===== src/rtl/mem_port_arbiter.sv =====
`default_nettype none
// ============================================================================
// Module   : mem_port_arbiter
// Brief    : Round-robin owner of the main-memory port for icache and dcache
//            line transfers, returning a one-cycle done pulse plus line data.
// Revision : 1.0
// ============================================================================
module mem_port_arbiter #(
    parameter int ADDRESS_WIDTH   = 32,
    parameter int CACHE_LINE_SIZE = 128
) (
    input  logic                       clk,
    input  logic                       reset,
    input  logic                       icache_req_in,
    input  logic [ADDRESS_WIDTH-1:0]   icache_addr_in,
    input  logic                       dcache_req_in,
    input  logic                       dcache_write_in,
    input  logic [ADDRESS_WIDTH-1:0]   dcache_addr_in,
    input  logic [CACHE_LINE_SIZE-1:0] dcache_wdata_in,
    input  logic                       mem_ready_in,
    input  logic [CACHE_LINE_SIZE-1:0] mem_rdata_in,
    output logic                       mem_req_out,
    output logic                       mem_write_out,
    output logic [ADDRESS_WIDTH-1:0]   mem_addr_out,
    output logic [CACHE_LINE_SIZE-1:0] mem_wdata_out,
    output logic [CACHE_LINE_SIZE-1:0] rdata_out,
    output logic                       icache_done_out,
    output logic                       dcache_done_out,
    output logic                       busy_out
);

    typedef enum logic [1:0] {
        S_IDLE        = 2'd0,
        S_ICACHE_XFER = 2'd1,
        S_DCACHE_XFER = 2'd2,
        S_DONE        = 2'd3
    } state_t;

    localparam logic c_grant_icache = 1'b0;
    localparam logic c_grant_dcache = 1'b1;

    state_t                       r_state,       w_state;
    logic                         r_last_grant,  w_last_grant;
    logic                         r_mem_req,     w_mem_req;
    logic                         r_mem_write,   w_mem_write;
    logic [ADDRESS_WIDTH-1:0]     r_mem_addr,    w_mem_addr;
    logic [CACHE_LINE_SIZE-1:0]   r_mem_wdata,   w_mem_wdata;
    logic [CACHE_LINE_SIZE-1:0]   r_rdata,       w_rdata;
    logic                         r_icache_done, w_icache_done;
    logic                         r_dcache_done, w_dcache_done;
    logic                         r_busy;
    logic                         w_busy;
    logic                         w_icache_wins;

    // On a tie the side that did not win last time takes the port.
    assign w_icache_wins = icache_req_in &&
                           (!dcache_req_in || (r_last_grant == c_grant_dcache));
    assign w_busy        = (w_state != S_IDLE);

    always_comb begin
        w_state       = r_state;
        w_last_grant  = r_last_grant;
        w_mem_req     = r_mem_req;
        w_mem_write   = r_mem_write;
        w_mem_addr    = r_mem_addr;
        w_mem_wdata   = r_mem_wdata;
        w_rdata       = r_rdata;
        w_icache_done = 1'b0;
        w_dcache_done = 1'b0;
        case (r_state)
            S_IDLE: begin
                if (w_icache_wins) begin
                    w_state      = S_ICACHE_XFER;
                    w_last_grant = c_grant_icache;
                    w_mem_req    = 1'b1;
                    w_mem_write  = 1'b0;
                    w_mem_addr   = icache_addr_in;
                    w_mem_wdata  = '0;
                end else if (dcache_req_in) begin
                    w_state      = S_DCACHE_XFER;
                    w_last_grant = c_grant_dcache;
                    w_mem_req    = 1'b1;
                    w_mem_write  = dcache_write_in;
                    w_mem_addr   = dcache_addr_in;
                    w_mem_wdata  = dcache_wdata_in;
                end
            end
            S_ICACHE_XFER, S_DCACHE_XFER: begin
                if (mem_ready_in) begin
                    // Write-backs return no data, so the last read line is kept.
                    if (!r_mem_write) begin
                        w_rdata = mem_rdata_in;
                    end
                    w_mem_req     = 1'b0;
                    w_icache_done = (r_state == S_ICACHE_XFER);
                    w_dcache_done = (r_state == S_DCACHE_XFER);
                    w_state       = S_DONE;
                end
            end
            S_DONE: begin
                w_state = S_IDLE;
            end
            default: begin
                w_state = S_IDLE;
            end
        endcase
    end

    always_ff @(posedge clk) begin
        if (reset) begin
            r_state       <= S_IDLE;
            r_last_grant  <= c_grant_dcache;
            r_mem_req     <= 1'b0;
            r_mem_write   <= 1'b0;
            r_mem_addr    <= '0;
            r_mem_wdata   <= '0;
            r_rdata       <= '0;
            r_icache_done <= 1'b0;
            r_dcache_done <= 1'b0;
            r_busy        <= 1'b0;
        end else begin
            r_state       <= w_state;
            r_last_grant  <= w_last_grant;
            r_mem_req     <= w_mem_req;
            r_mem_write   <= w_mem_write;
            r_mem_addr    <= w_mem_addr;
            r_mem_wdata   <= w_mem_wdata;
            r_rdata       <= w_rdata;
            r_icache_done <= w_icache_done;
            r_dcache_done <= w_dcache_done;
            r_busy        <= w_busy;
        end
    end

    assign mem_req_out     = r_mem_req;
    assign mem_write_out   = r_mem_write;
    assign mem_addr_out    = r_mem_addr;
    assign mem_wdata_out   = r_mem_wdata;
    assign rdata_out       = r_rdata;
    assign icache_done_out = r_icache_done;
    assign dcache_done_out = r_dcache_done;
    assign busy_out        = r_busy;

endmodule
`default_nettype wire


===== config.mk =====
export PLATFORM = ihp-sg13g2
export DESIGN_NAME = mem_port_arbiter
export DESIGN_NICKNAME = d
export VERILOG_FILES = /design/src/rtl/mem_port_arbiter.sv
export SDC_FILE = /design/constraint.sdc
export NUM_CORES = 1
export LEC_CHECK = 0
export BUFFER_PORTS_ARGS = -buffer_cell sg13g2_buf_2
export CAP_MARGIN = 5
export CELL_PAD_IN_SITES_DETAIL_PLACEMENT = 0
export CELL_PAD_IN_SITES_GLOBAL_PLACEMENT = 1
export CORE_MARGIN = 22
export CORE_UTILIZATION = 29
export DETAILED_ROUTE_END_ITERATION = 12
export PLACE_DENSITY = 0.7
export SLEW_MARGIN = 20
export SYNTH_ARGS = -nofsm -noshare
export SYNTH_HDL_FRONTEND = slang
export SYNTH_SLANG_ARGS = --single-unit
export TNS_END_PERCENT = 5

===== constraint.sdc =====
create_clock -name clk -period 2.51 [get_ports clk]
set_clock_uncertainty 0.1 [all_clocks]
set_input_delay 0.251 -clock clk [delete_from_list [all_inputs] [get_ports clk]]
set_output_delay 0.251 -clock clk [all_outputs]
set_load 0.01 [all_outputs]

==> results.yml, run 1 <==
finish:
  seq_area_um2: 14500
  final_cell_area_um2: 36800
  final-instance-count-excl-fill: 2473
  nets: 2798
  fin_util: 0.399
  num_antenna_cells: 0
  final_layout_size_suffix_gt1_frac: 0.279
  fillers: 5780
  syn2layout_area_growth_pct: 36.5
  multi_input_area_um2: 10200
clocking:
  cts_tree: "built"
  h-tree-depth: 3
  path_clk_slew_ps: 30
  cts_resized: 0
  clk_latency_ps: 280
  root_buffer: "buf_16"
  clkSinkCount: 296
  ctsLongestPathBuffers: 3
  cts_setup_buffers: 0
  cts_buffers: 46
drt:
  drtIter0Drc: 657
  vias_per_cell: 5.54
  drc: 0
  drt_first_pass_iters: 5
  vias: 13712
  routed.top_layer: "Metal5"
  wire_per_inst_um: 34.5
  wl_metal4_mm: 1.49
  wl_metal2_mm: 38.6
  routed_wirelength_mm: 85.2
  ant_nets: 0
  route.metal3.wl_mm: 45.1
grt:
  grt_pass1_vias: 14714
  grt_use_total: 0.0887
  grt_pass1_wl_mm: 120
  grt_max_degree: 9
  antenna_found_initial: 0
  overflow: 0
floorplan:
  fp.dieArea_um2: 122000
  core_um2: 92000
  die_w_um: 349
  chipHeight_um: 349
  num_rows: 80
  nWellTaps: 0
  start_util: 0.293
  ios: 619
synthesis:
  ys_seq_elements: 296
  synth_area_um2: 26900
  yosysTopAreaCell: "dfrbpq_1"
  synth_simple_gate_area_share: 0.155
  synth_compound_area_frac: 0.135
  ys_seq_area_frac: 0.539
  ys_top_cells_by_area: "dfrbpq_1 54%, nor2b_1 8.7%, mux2_1 8.1%"
  synth_mux_area_frac: 0.0868
  syn_inst: 1427
  yosys_warnings: 1
  synth_xor_area_frac: 0.000539
  synth_comb_area_leader: "simple AND/OR/NAND/NOR gates"
  synth.avg_cell_area_um2: 18.9
  synth_top_area_share: 0.539
  ys_types: 26
critical_path:
  cpLargestDelayFamily: "buffers and inverters"
  crit_path_start_kind: "register"
  crit_buf_inv: 4
  cpMaxStageDelayCell: "buf_1"
  critPathRequiredTime_ps: 2560
  crit_chain: "xnor2_1 > nor3_2 > buf_8 > buf_2 > buf_1 > buf_1 > mux2_1"
  arrival_ps: 1730
  cp_slowest_stage_delay_ps: 270
  cp_max_fo: 8
  crit_top_cell: "buf_1"
  crit_path_end_kind: "register"
  crit_type: "register to register"
sta:
  setup_tns_ps: 0
  timing.final.crit_share: 0.670
  hold_violations: 0
  final-setup-viol-count: 0
  worstMarginPinSlew_ps: 461
  drv_slew: 0
  drv_fanout: 0
  finalCriticalPeriod_ps: 1680
  fmax_ghz: 0.595
  rsz0062_at_grt: "false"
  relSlewSlack: 0.816
placement:
  hpwl_mm: 72.1
  io_buffers: 618
  place_inst: 2419
  postPlaceCellArea_um2: 34500
  globalplace.congestion: 0.672
power_and_ir_drop:
  design_power_total_mw: 13.5
  ir_worst_vdd_mv: 5.61
  power_density_nw_per_um2: 366
  power.leakage_nw: 3660
worst_hold_path:
  worstHoldPathType: "input pin to register"
outcome:
  status: "finished, final reports clean"
job:
  maxCapViolCount: 0
[cells by family after synthesis]
logic type / Yosys count
compound gates: 362
xor+xnor: 1
buf+inv: 206
flops: 296
mux: 128
other cells: 1
simple gates: 433
[report_power, final]
part           switching [mW]  total (mW)  internal [mW]
logic                    1.09        2.00          0.915
clock network            1.50        4.34           2.84
registers               0.160        7.11           6.95
[final cells by class]
type                            instances  share of cell area
Clock buffer                           49              0.0605
Multi-Input combinational cell        924               0.276
Tie cell                              296              0.0584
Timing Repair Buffer                  869               0.205
Inverter                               39             0.00577
Sequential cell                       296               0.394
[per-layer routing]
metal / GRT usage / up-vias
Metal1: - / 7107
Metal2: 0.186 / 6339
Metal3: 0.169 / 262
Metal4: 0.000732 / 4
Metal5: 0 / -
[through the flow]
step / hold WS (ps) / setup WS, ps
after global placement: 191 / 709
after floorplan: 190 / 1340
after global routing: 10.3 / 679
after CTS: 0.898 / 801
after detailed placement: 195 / 671
final: 65.3 / 829
[cell usage after synthesis]
library cell,count
a21o_1,1
a21oi_1,131
a221oi_1,65
and2_1,32
buf_1,69
buf_16,15
buf_2,69
buf_4,10
buf_8,4
dfrbpq_1,296
inv_1,39
mux2_1,120
mux2_2,8
nand2_1,3
nand2b_1,3
nand3_1,2
nand4_1,129
nor2_1,2
nor2_2,1
nor2b_1,257
nor3_1,2
nor3_2,1
o21ai_1,165
or2_2,1
tiehi,1
xnor2_1,1
[final timing paths]
path              cells past startpoint  slack, ps                     startpoint                            end
setup / recovery                      7        830          r_state[0]$_SDFF_PP0_     rdata_out[17]$_SDFFE_PP0P_
hold / removal                        3         70                   mem_ready_in     icache_done_out$_SDFF_PP0_
setup reg to reg                      7        830          r_state[0]$_SDFF_PP0_     rdata_out[17]$_SDFFE_PP0P_
hold reg to reg                       2        200  mem_addr_out[29]$_SDFFE_PP0P_  mem_addr_out[29]$_SDFFE_PP0P_
[timing repair]
item,CTS,global route
hold buffers,5,0
endpoints found under the hold margin,5,0
setup endpoints to repair,0,0
[registers in the layout (all words and copies together) (netlist names)]
signal	flops
busy_out	1
dcache_done_out	1
icache_done_out	1
mem_addr_out	32
mem_req_out	1
mem_wdata_out	128
mem_write_out	1
r_last_grant	1
r_state	2
rdata_out	128
[placed cells by master, fill, tap and decap left out, types with 2 or more instances in the layout]
cell type,synthesis,final
nor2b_1,257,257
and2_1,32,32
tiehi,1,296
o21ai_1,165,165
buf_1,69,235
mux2_2,8,8
nand2_1,3,3
buf_8,4,2
buf_2,69,627
nor3_1,2,2
dfrbpq_1,296,296
nand2b_1,3,3
dlygate4sd3_1,0,5
a221oi_1,65,65
nand4_1,129,129
inv_1,39,39
a21oi_1,131,131
nor2_1,2,2
mux2_1,120,120
nand3_1,2,2
buf_16,15,49
[worst reg2reg max path: cells and delay by family (launching register included)]
| kind | cells | stage delay, ps |
|---|---|---|
| muxes | 1 | 220 |
| DFF | 1 | 250 |
| xor gates and xnor gates | 1 | 140 |
| and+or+nand+nor | 1 | 130 |
| buffers and inverters | 4 | 720 |
Power figures use the tool's default switching activity.
==> run 2, diff against run 1 <==
Clock period 2.51 ns to 1.7 ns, I/O delays scaled along.
==> run 2 against run 1 <==
Register-to-register slack got worse by 700 ps. Die area is the same. Via count increased by 4.4%. Sequential share of layout area fell by 3.0 points. Non-clock buffer count is 189 higher. Final cell count rose by 7.6%. Total power rose by 50%. Routed wire length increased by 3.3%. First-iteration DRC count rose by 11%. Sequential power is 48% higher. Critical endpoint is now rdata_out[60]$_SDFFE_PP0P_. Largest power group unchanged. Highest routed layer unchanged.
==> results.yml, run 2 (synthesized netlist as in run 1, its figures left out) <==
clocking:
  cts_setup_buffers: 0
  cts_tree: "built"
  h-tree-depth: 3
  ctsLongestPathBuffers: 3
  clkSinkCount: 296
  path_clk_slew_ps: 30
  root_buffer: "buf_16"
  cts_buffers: 46
  clk_latency_ps: 280
  cts_resized: 0
sta:
  hold_ws_ps: 54.3
  finalCriticalPeriod_ps: 1600
  timing.final.crit_share: 0.942
  rsz0062_at_grt: "false"
  worstMarginPinSlew_ps: 299
  drv_slew: 0
  final-setup-viol-count: 0
  fmax_ghz: 0.624
  layout_setup_ws_ps: 98.4
  relSlewSlack: 0.881
  hold_violations: 0
  setup_tns_ps: 0
  drv_fanout: 0
job:
  maxCapViolCount: 0
worst_hold_path:
  worstHoldPathType: "input pin to register"
  min_to: "rdata_out[120]$_SDFFE_PP0P_"
  min_from: "mem_rdata_in[120]"
  hold_path_depth: 3
placement:
  globalplace.congestion: 0.683
  io_buffers: 618
  post-place-ws_ps: 124
  hpwl_mm: 72.4
power_and_ir_drop:
  clock_power_share: 0.317
  design_power_total_mw: 20.2
  power_density_nw_per_um2: 508
  seqPwrFrac: 0.520
  comb_power_share: 0.164
  p_int_mw: 16.1
  p_switching_mw: 4.11
  power.leakage_nw: 3550
  ir_worst_vdd_mv: 8.74
  p_sw_frac: 0.203
critical_path:
  crit_type: "input pin to register"
  cp_max_fo: 8
  timing.rr.end: "rdata_out[60]$_SDFFE_PP0P_"
  crit_path_end_kind: "register"
  arrival_ps: 1650
  reg2reg_depth: 7
  crit_path_start_kind: "input pin"
  crit_chain: "dlygate4sd3_1 > buf_2 > inv_1 > nor3_2 > buf_8 > buf_8 > buf_1 > buf_1 > mux2_1"
  critPathRequiredTime_ps: 1750
  cp_slowest_stage_delay_ps: 360
  cpLargestDelayFamily: "buffers and inverters"
  crit_buf_inv: 7
  cpMaxStageDelayCell: "dlygate4sd3_1"
  worstReg2RegStart: "r_state[0]$_SDFF_PP0_"
  regToRegSetupSlack_ps: 130
drt:
  drt_first_pass_iters: 4
  ant_nets: 0
  drtIter0Drc: 727
  vias: 14322
  vias_per_cell: 5.38
  drc: 0
  wire_per_inst_um: 33.1
  routed_wirelength_mm: 88.0
finish:
  syn2layout_area_growth_pct: 47.8
  num_antenna_cells: 0
  fin_util: 0.432
  layout.cells.most_common: "buf_2"
  nets: 2987
  final_layout_size_suffix_gt1_frac: 0.273
  mostFrequentLayoutCells: "653 x buf_2, 296 x dfrbpq_1, 296 x tiehi, 257 x nor2b_1, 228 x buf_1"
floorplan:
  die_w_um: 349
  chipHeight_um: 349
  ios: 619
  start_util: 0.293
  core_um2: 92000
  fp.dieArea_um2: 122000
  num_rows: 80
  nWellTaps: 0
grt:
  antenna_found_initial: 0
  grt_use_total: 0.0918
  overflow: 0
  grt_pass1_vias: 15507
  grt_max_degree: 9
  grt_pass1_wl_mm: 125
outcome:
  status: "finished, final reports clean"
[run 2: cell count changes in the layout (fill, tap and decap cells not counted)]
cell,delta
buf_1,-7
buf_4,+3
buf_8,+10
buf_2,+26
dlygate4sd3_1,+157
[run 2: cell type report]
type	instances	area, um^2
clock buffers	49	2220
fillers	5541	52200
inverters	39	212
multi-input cells	924	10200
flip-flops and latches	296	14500
tie cells	296	2150
repair buffers	1058	10600
[run 2: what timing repair did]
action	CTS	global route
endpoints found under the setup margin	0	0
hold endpoints to repair	162	2
hold buffers	160	2
[run 2: tightest hold or removal path, cell delays in order]
cell,delay [ps]
buf_2,60
nor2b_1,70
mux2_1,100
[run 2: how the worst max path moves through the flow]
| stage | start | end | slack (ps) | cells past startpoint |
|---|---|---|---|---|
| floorplan | r_state[0]$_SDFF_PP0_ | rdata_out[100]$_SDFFE_PP0P_ | 530 | 6 |
| CTS | mem_ready_in | rdata_out[6]$_SDFFE_PP0P_ | 110 | 10 |
| finish | mem_ready_in | rdata_out[60]$_SDFFE_PP0P_ | 100 | 9 |
| global route | r_state[0]$_SDFF_PP0_ | rdata_out[63]$_SDFFE_PP0P_ | 20 | 7 |
| global placement | r_state[0]$_SDFF_PP0_ | rdata_out[35]$_SDFFE_PP0P_ | 340 | 6 |
| detailed placement | r_state[0]$_SDFF_PP0_ | rdata_out[63]$_SDFFE_PP0P_ | 120 | 7 |
[run 2: metal layers]
| metal | up-vias | share of wire | wire, um | track usage |
|---|---|---|---|---|
| Metal4 | 6 | 0.017 | 1530 | 0.00244 |
| Metal2 | 6596 | 0.47 | 41000 | 0.195 |
| Metal1 | 7486 | - | - | - |
| Metal5 | - | 0.0035 | 310 | 0.00126 |
| Metal3 | 234 | 0.51 | 45200 | 0.170 |
[run 2: stage by stage]
stage,instance area [um^2],std cells
after floorplan,29100,1722
after global placement,34900,2450
after detailed placement,34900,2451
after CTS,39800,2660
after global routing,39800,2662
final,39800,2662
[run 2: power groups by stage]
stage	combinational, mW	clock, mW	sequential [mW]
global placement	3.02	0	10.6
finish	3.31	6.40	10.5
CTS	3.28	6.48	10.5
detailed placement	3.04	0	10.6
floorplan	1.82	0	10.6
global route	3.57	6.75	10.5
==> run 3, diff against run 2 <==
Settings changed: BUFFER_PORTS_ARGS -buffer_cell sg13g2_buf_2 to default, DONT_BUFFER_PORTS from default to 1, PLACE_DENSITY 0.7 to 0.6, SKIP_LAST_GASP from default to 1.
Clock period 1.7 ns to 1.5 ns, I/O delays scaled along.
==> run 3 against run 2 <==
The run now ends with negative hold slack, max-fanout violations unresolved. Total power grew 10%. Combinational power decreased by 15%. Routed wire length decreased by 10%. Sequential share of layout area up 3.8 points. Die area did not move. Critical path depth is 4 lower. Flip-flop and latch count unchanged. Hold slack got worse by 110 ps. Clock power grew 13%. Design area down 9.5%. Sequential power grew 16%. Clock-buffer cell count unchanged. Critical path type is now register to register. Largest cell class unchanged. Largest power group unchanged.
==> results.yml, run 3 (synthesized netlist as in run 1, its figures left out) <==
floorplan:
  ios: 619
  nWellTaps: 0
  die_w_um: 349
  core_um2: 92000
  chipHeight_um: 349
  start_util: 0.293
  num_rows: 80
  fp.dieArea_um2: 122000
critical_path:
  crit_chain: "nor2_2 > buf_1 > nand4_1 > dlygate4sd3_1 > a21oi_1"
  worstReg2RegStart: "r_state[0]$_SDFF_PP0_"
  reg2reg_depth: 5
  timing.rr.end: "mem_wdata_out[1]$_SDFFE_PP0P_"
  cp_max_fo: 7
  crit_path_start_kind: "register"
  cp.depth: 5
  cpLargestDelayFamily: "buffers and inverters"
  regToRegSetupSlack_ps: 20
  arrival_ps: 1530
  critPathRequiredTime_ps: 1550
  crit_buf_inv: 2
  crit_type: "register to register"
  cpMaxStageDelayCell: "dlygate4sd3_1"
  crit_path_end_kind: "register"
  worstSetupEndpoint: "mem_wdata_out[1]$_SDFFE_PP0P_"
  startpoint: "r_state[0]$_SDFF_PP0_"
  cp_slowest_stage_delay_ps: 420
drt:
  routed_wirelength_mm: 79.0
  vias: 12552
  vias_per_cell: 6.02
  wire_per_inst_um: 37.9
  drc: 0
  ant_nets: 0
  drt_first_pass_iters: 4
  drtIter0Drc: 821
sta:
  timing.final.crit_share: 0.987
  drv_slew: 0
  hold_violations: 96
  final-setup-viol-count: 0
  setup_tns_ps: 0
  relSlewSlack: 0.727
  worstMarginPinSlew_ps: 685
  fmax_ghz: 0.675
  drv_fanout: 2
  hold_ws_ps: -56.9
  finalCriticalPeriod_ps: 1480
  rsz0062_at_grt: "true"
power_and_ir_drop:
  power_density_nw_per_um2: 619
  ir_worst_vdd_mv: 6.47
  power.leakage_nw: 3780
finish:
  num_antenna_cells: 0
  final-instance-count-excl-fill: 2086
  mostFrequentLayoutCells: "317 x dlygate4sd3_1, 296 x dfrbpq_1, 296 x tiehi, 257 x nor2b_1, 165 x o21ai_1"
  syn2layout_area_growth_pct: 33.7
  layout.cells.most_common: "dlygate4sd3_1"
  fin_util: 0.391
  final_cell_area_um2: 36000
  nets: 2411
  final_layout_size_suffix_gt1_frac: 0.0575
clocking:
  root_buffer: "buf_16"
  clk_latency_ps: 280
  cts_setup_buffers: 0
  path_clk_slew_ps: 30
  ctsLongestPathBuffers: 3
  cts_tree: "built"
  cts_buffers: 46
  h-tree-depth: 3
  clkSinkCount: 296
placement:
  hpwl_mm: 59.9
  postPlaceCellArea_um2: 28600
  place_inst: 1720
  globalplace.congestion: 0.653
  io_buffers: 0
grt:
  grt_max_degree: 422
  grt_pass1_vias: 13092
  grt_use_total: 0.0819
  grt_pass1_wl_mm: 111
  antenna_found_initial: 0
  overflow: 0
outcome:
  status: "complete, but fails checks"
  violations: "negative hold slack, max-fanout violations"
worst_hold_path:
  worstHoldPathType: "input pin to register"
  min_from: "dcache_req_in"
job:
  maxCapViolCount: 0
==> run 3: how the worst min path moves through the flow <==
stage | depth (start not counted) | slack (ps) | endpoint
global placement | 2 | 170 | mem_addr_out[17]$_SDFFE_PP0P_
finish | 2 | -60 | mem_wdata_out[59]$_SDFFE_PP0P_
detailed placement | 2 | 170 | icache_done_out$_SDFF_PP0_
CTS | 2 | -120 | mem_wdata_out[3]$_SDFFE_PP0P_
floorplan | 2 | 150 | icache_done_out$_SDFF_PP0_
global route | 2 | -4 | mem_wdata_out[71]$_SDFFE_PP0P_
==> run 3: per-stage QoR <==
| stage | worst slack (ps) | power [mW] |
|---|---|---|
| after global placement | 209 | 14.5 |
| after global routing | -94.5 | 23.0 |
| after CTS | 9.77 | 22.4 |
| after detailed placement | 118 | 14.6 |
| final | 19.0 | 22.3 |
| after floorplan | 334 | 14.1 |
==> run 3: where the power goes <==
part / total (mW) / internal (mW) / switching [mW]
clock network: 7.25 / 4.75 / 2.49
registers: 12.2 / 11.6 / 0.584
logic: 2.83 / 1.56 / 1.27
==> run 3: final cells by class <==
type / count / area (um^2)
Tie cell: 296 / 2150
Sequential cell: 296 / 14500
Fill cell: 5530 / 56000
Timing Repair Buffer: 482 / 6760
Clock buffer: 49 / 2220
Multi-Input combinational cell: 924 / 10200
Inverter: 39 / 212
==> run 3: what timing repair did <==
item,CTS,global route
hold endpoints to repair,295,30
hold buffers,314,4
gates resized for setup,0,2
endpoints found under the setup margin,0,22
==> run 3: routing by layer <==
| layer | GRT usage | vias up | wire (um) |
|---|---|---|---|
| Metal1 | - | 6336 | - |
| Metal2 | 0.179 | 5847 | 37000 |
| Metal3 | 0.150 | 360 | 40000 |
| Metal4 | 0.00136 | 9 | 1900 |
| Metal5 | 0.000252 | - | 121 |
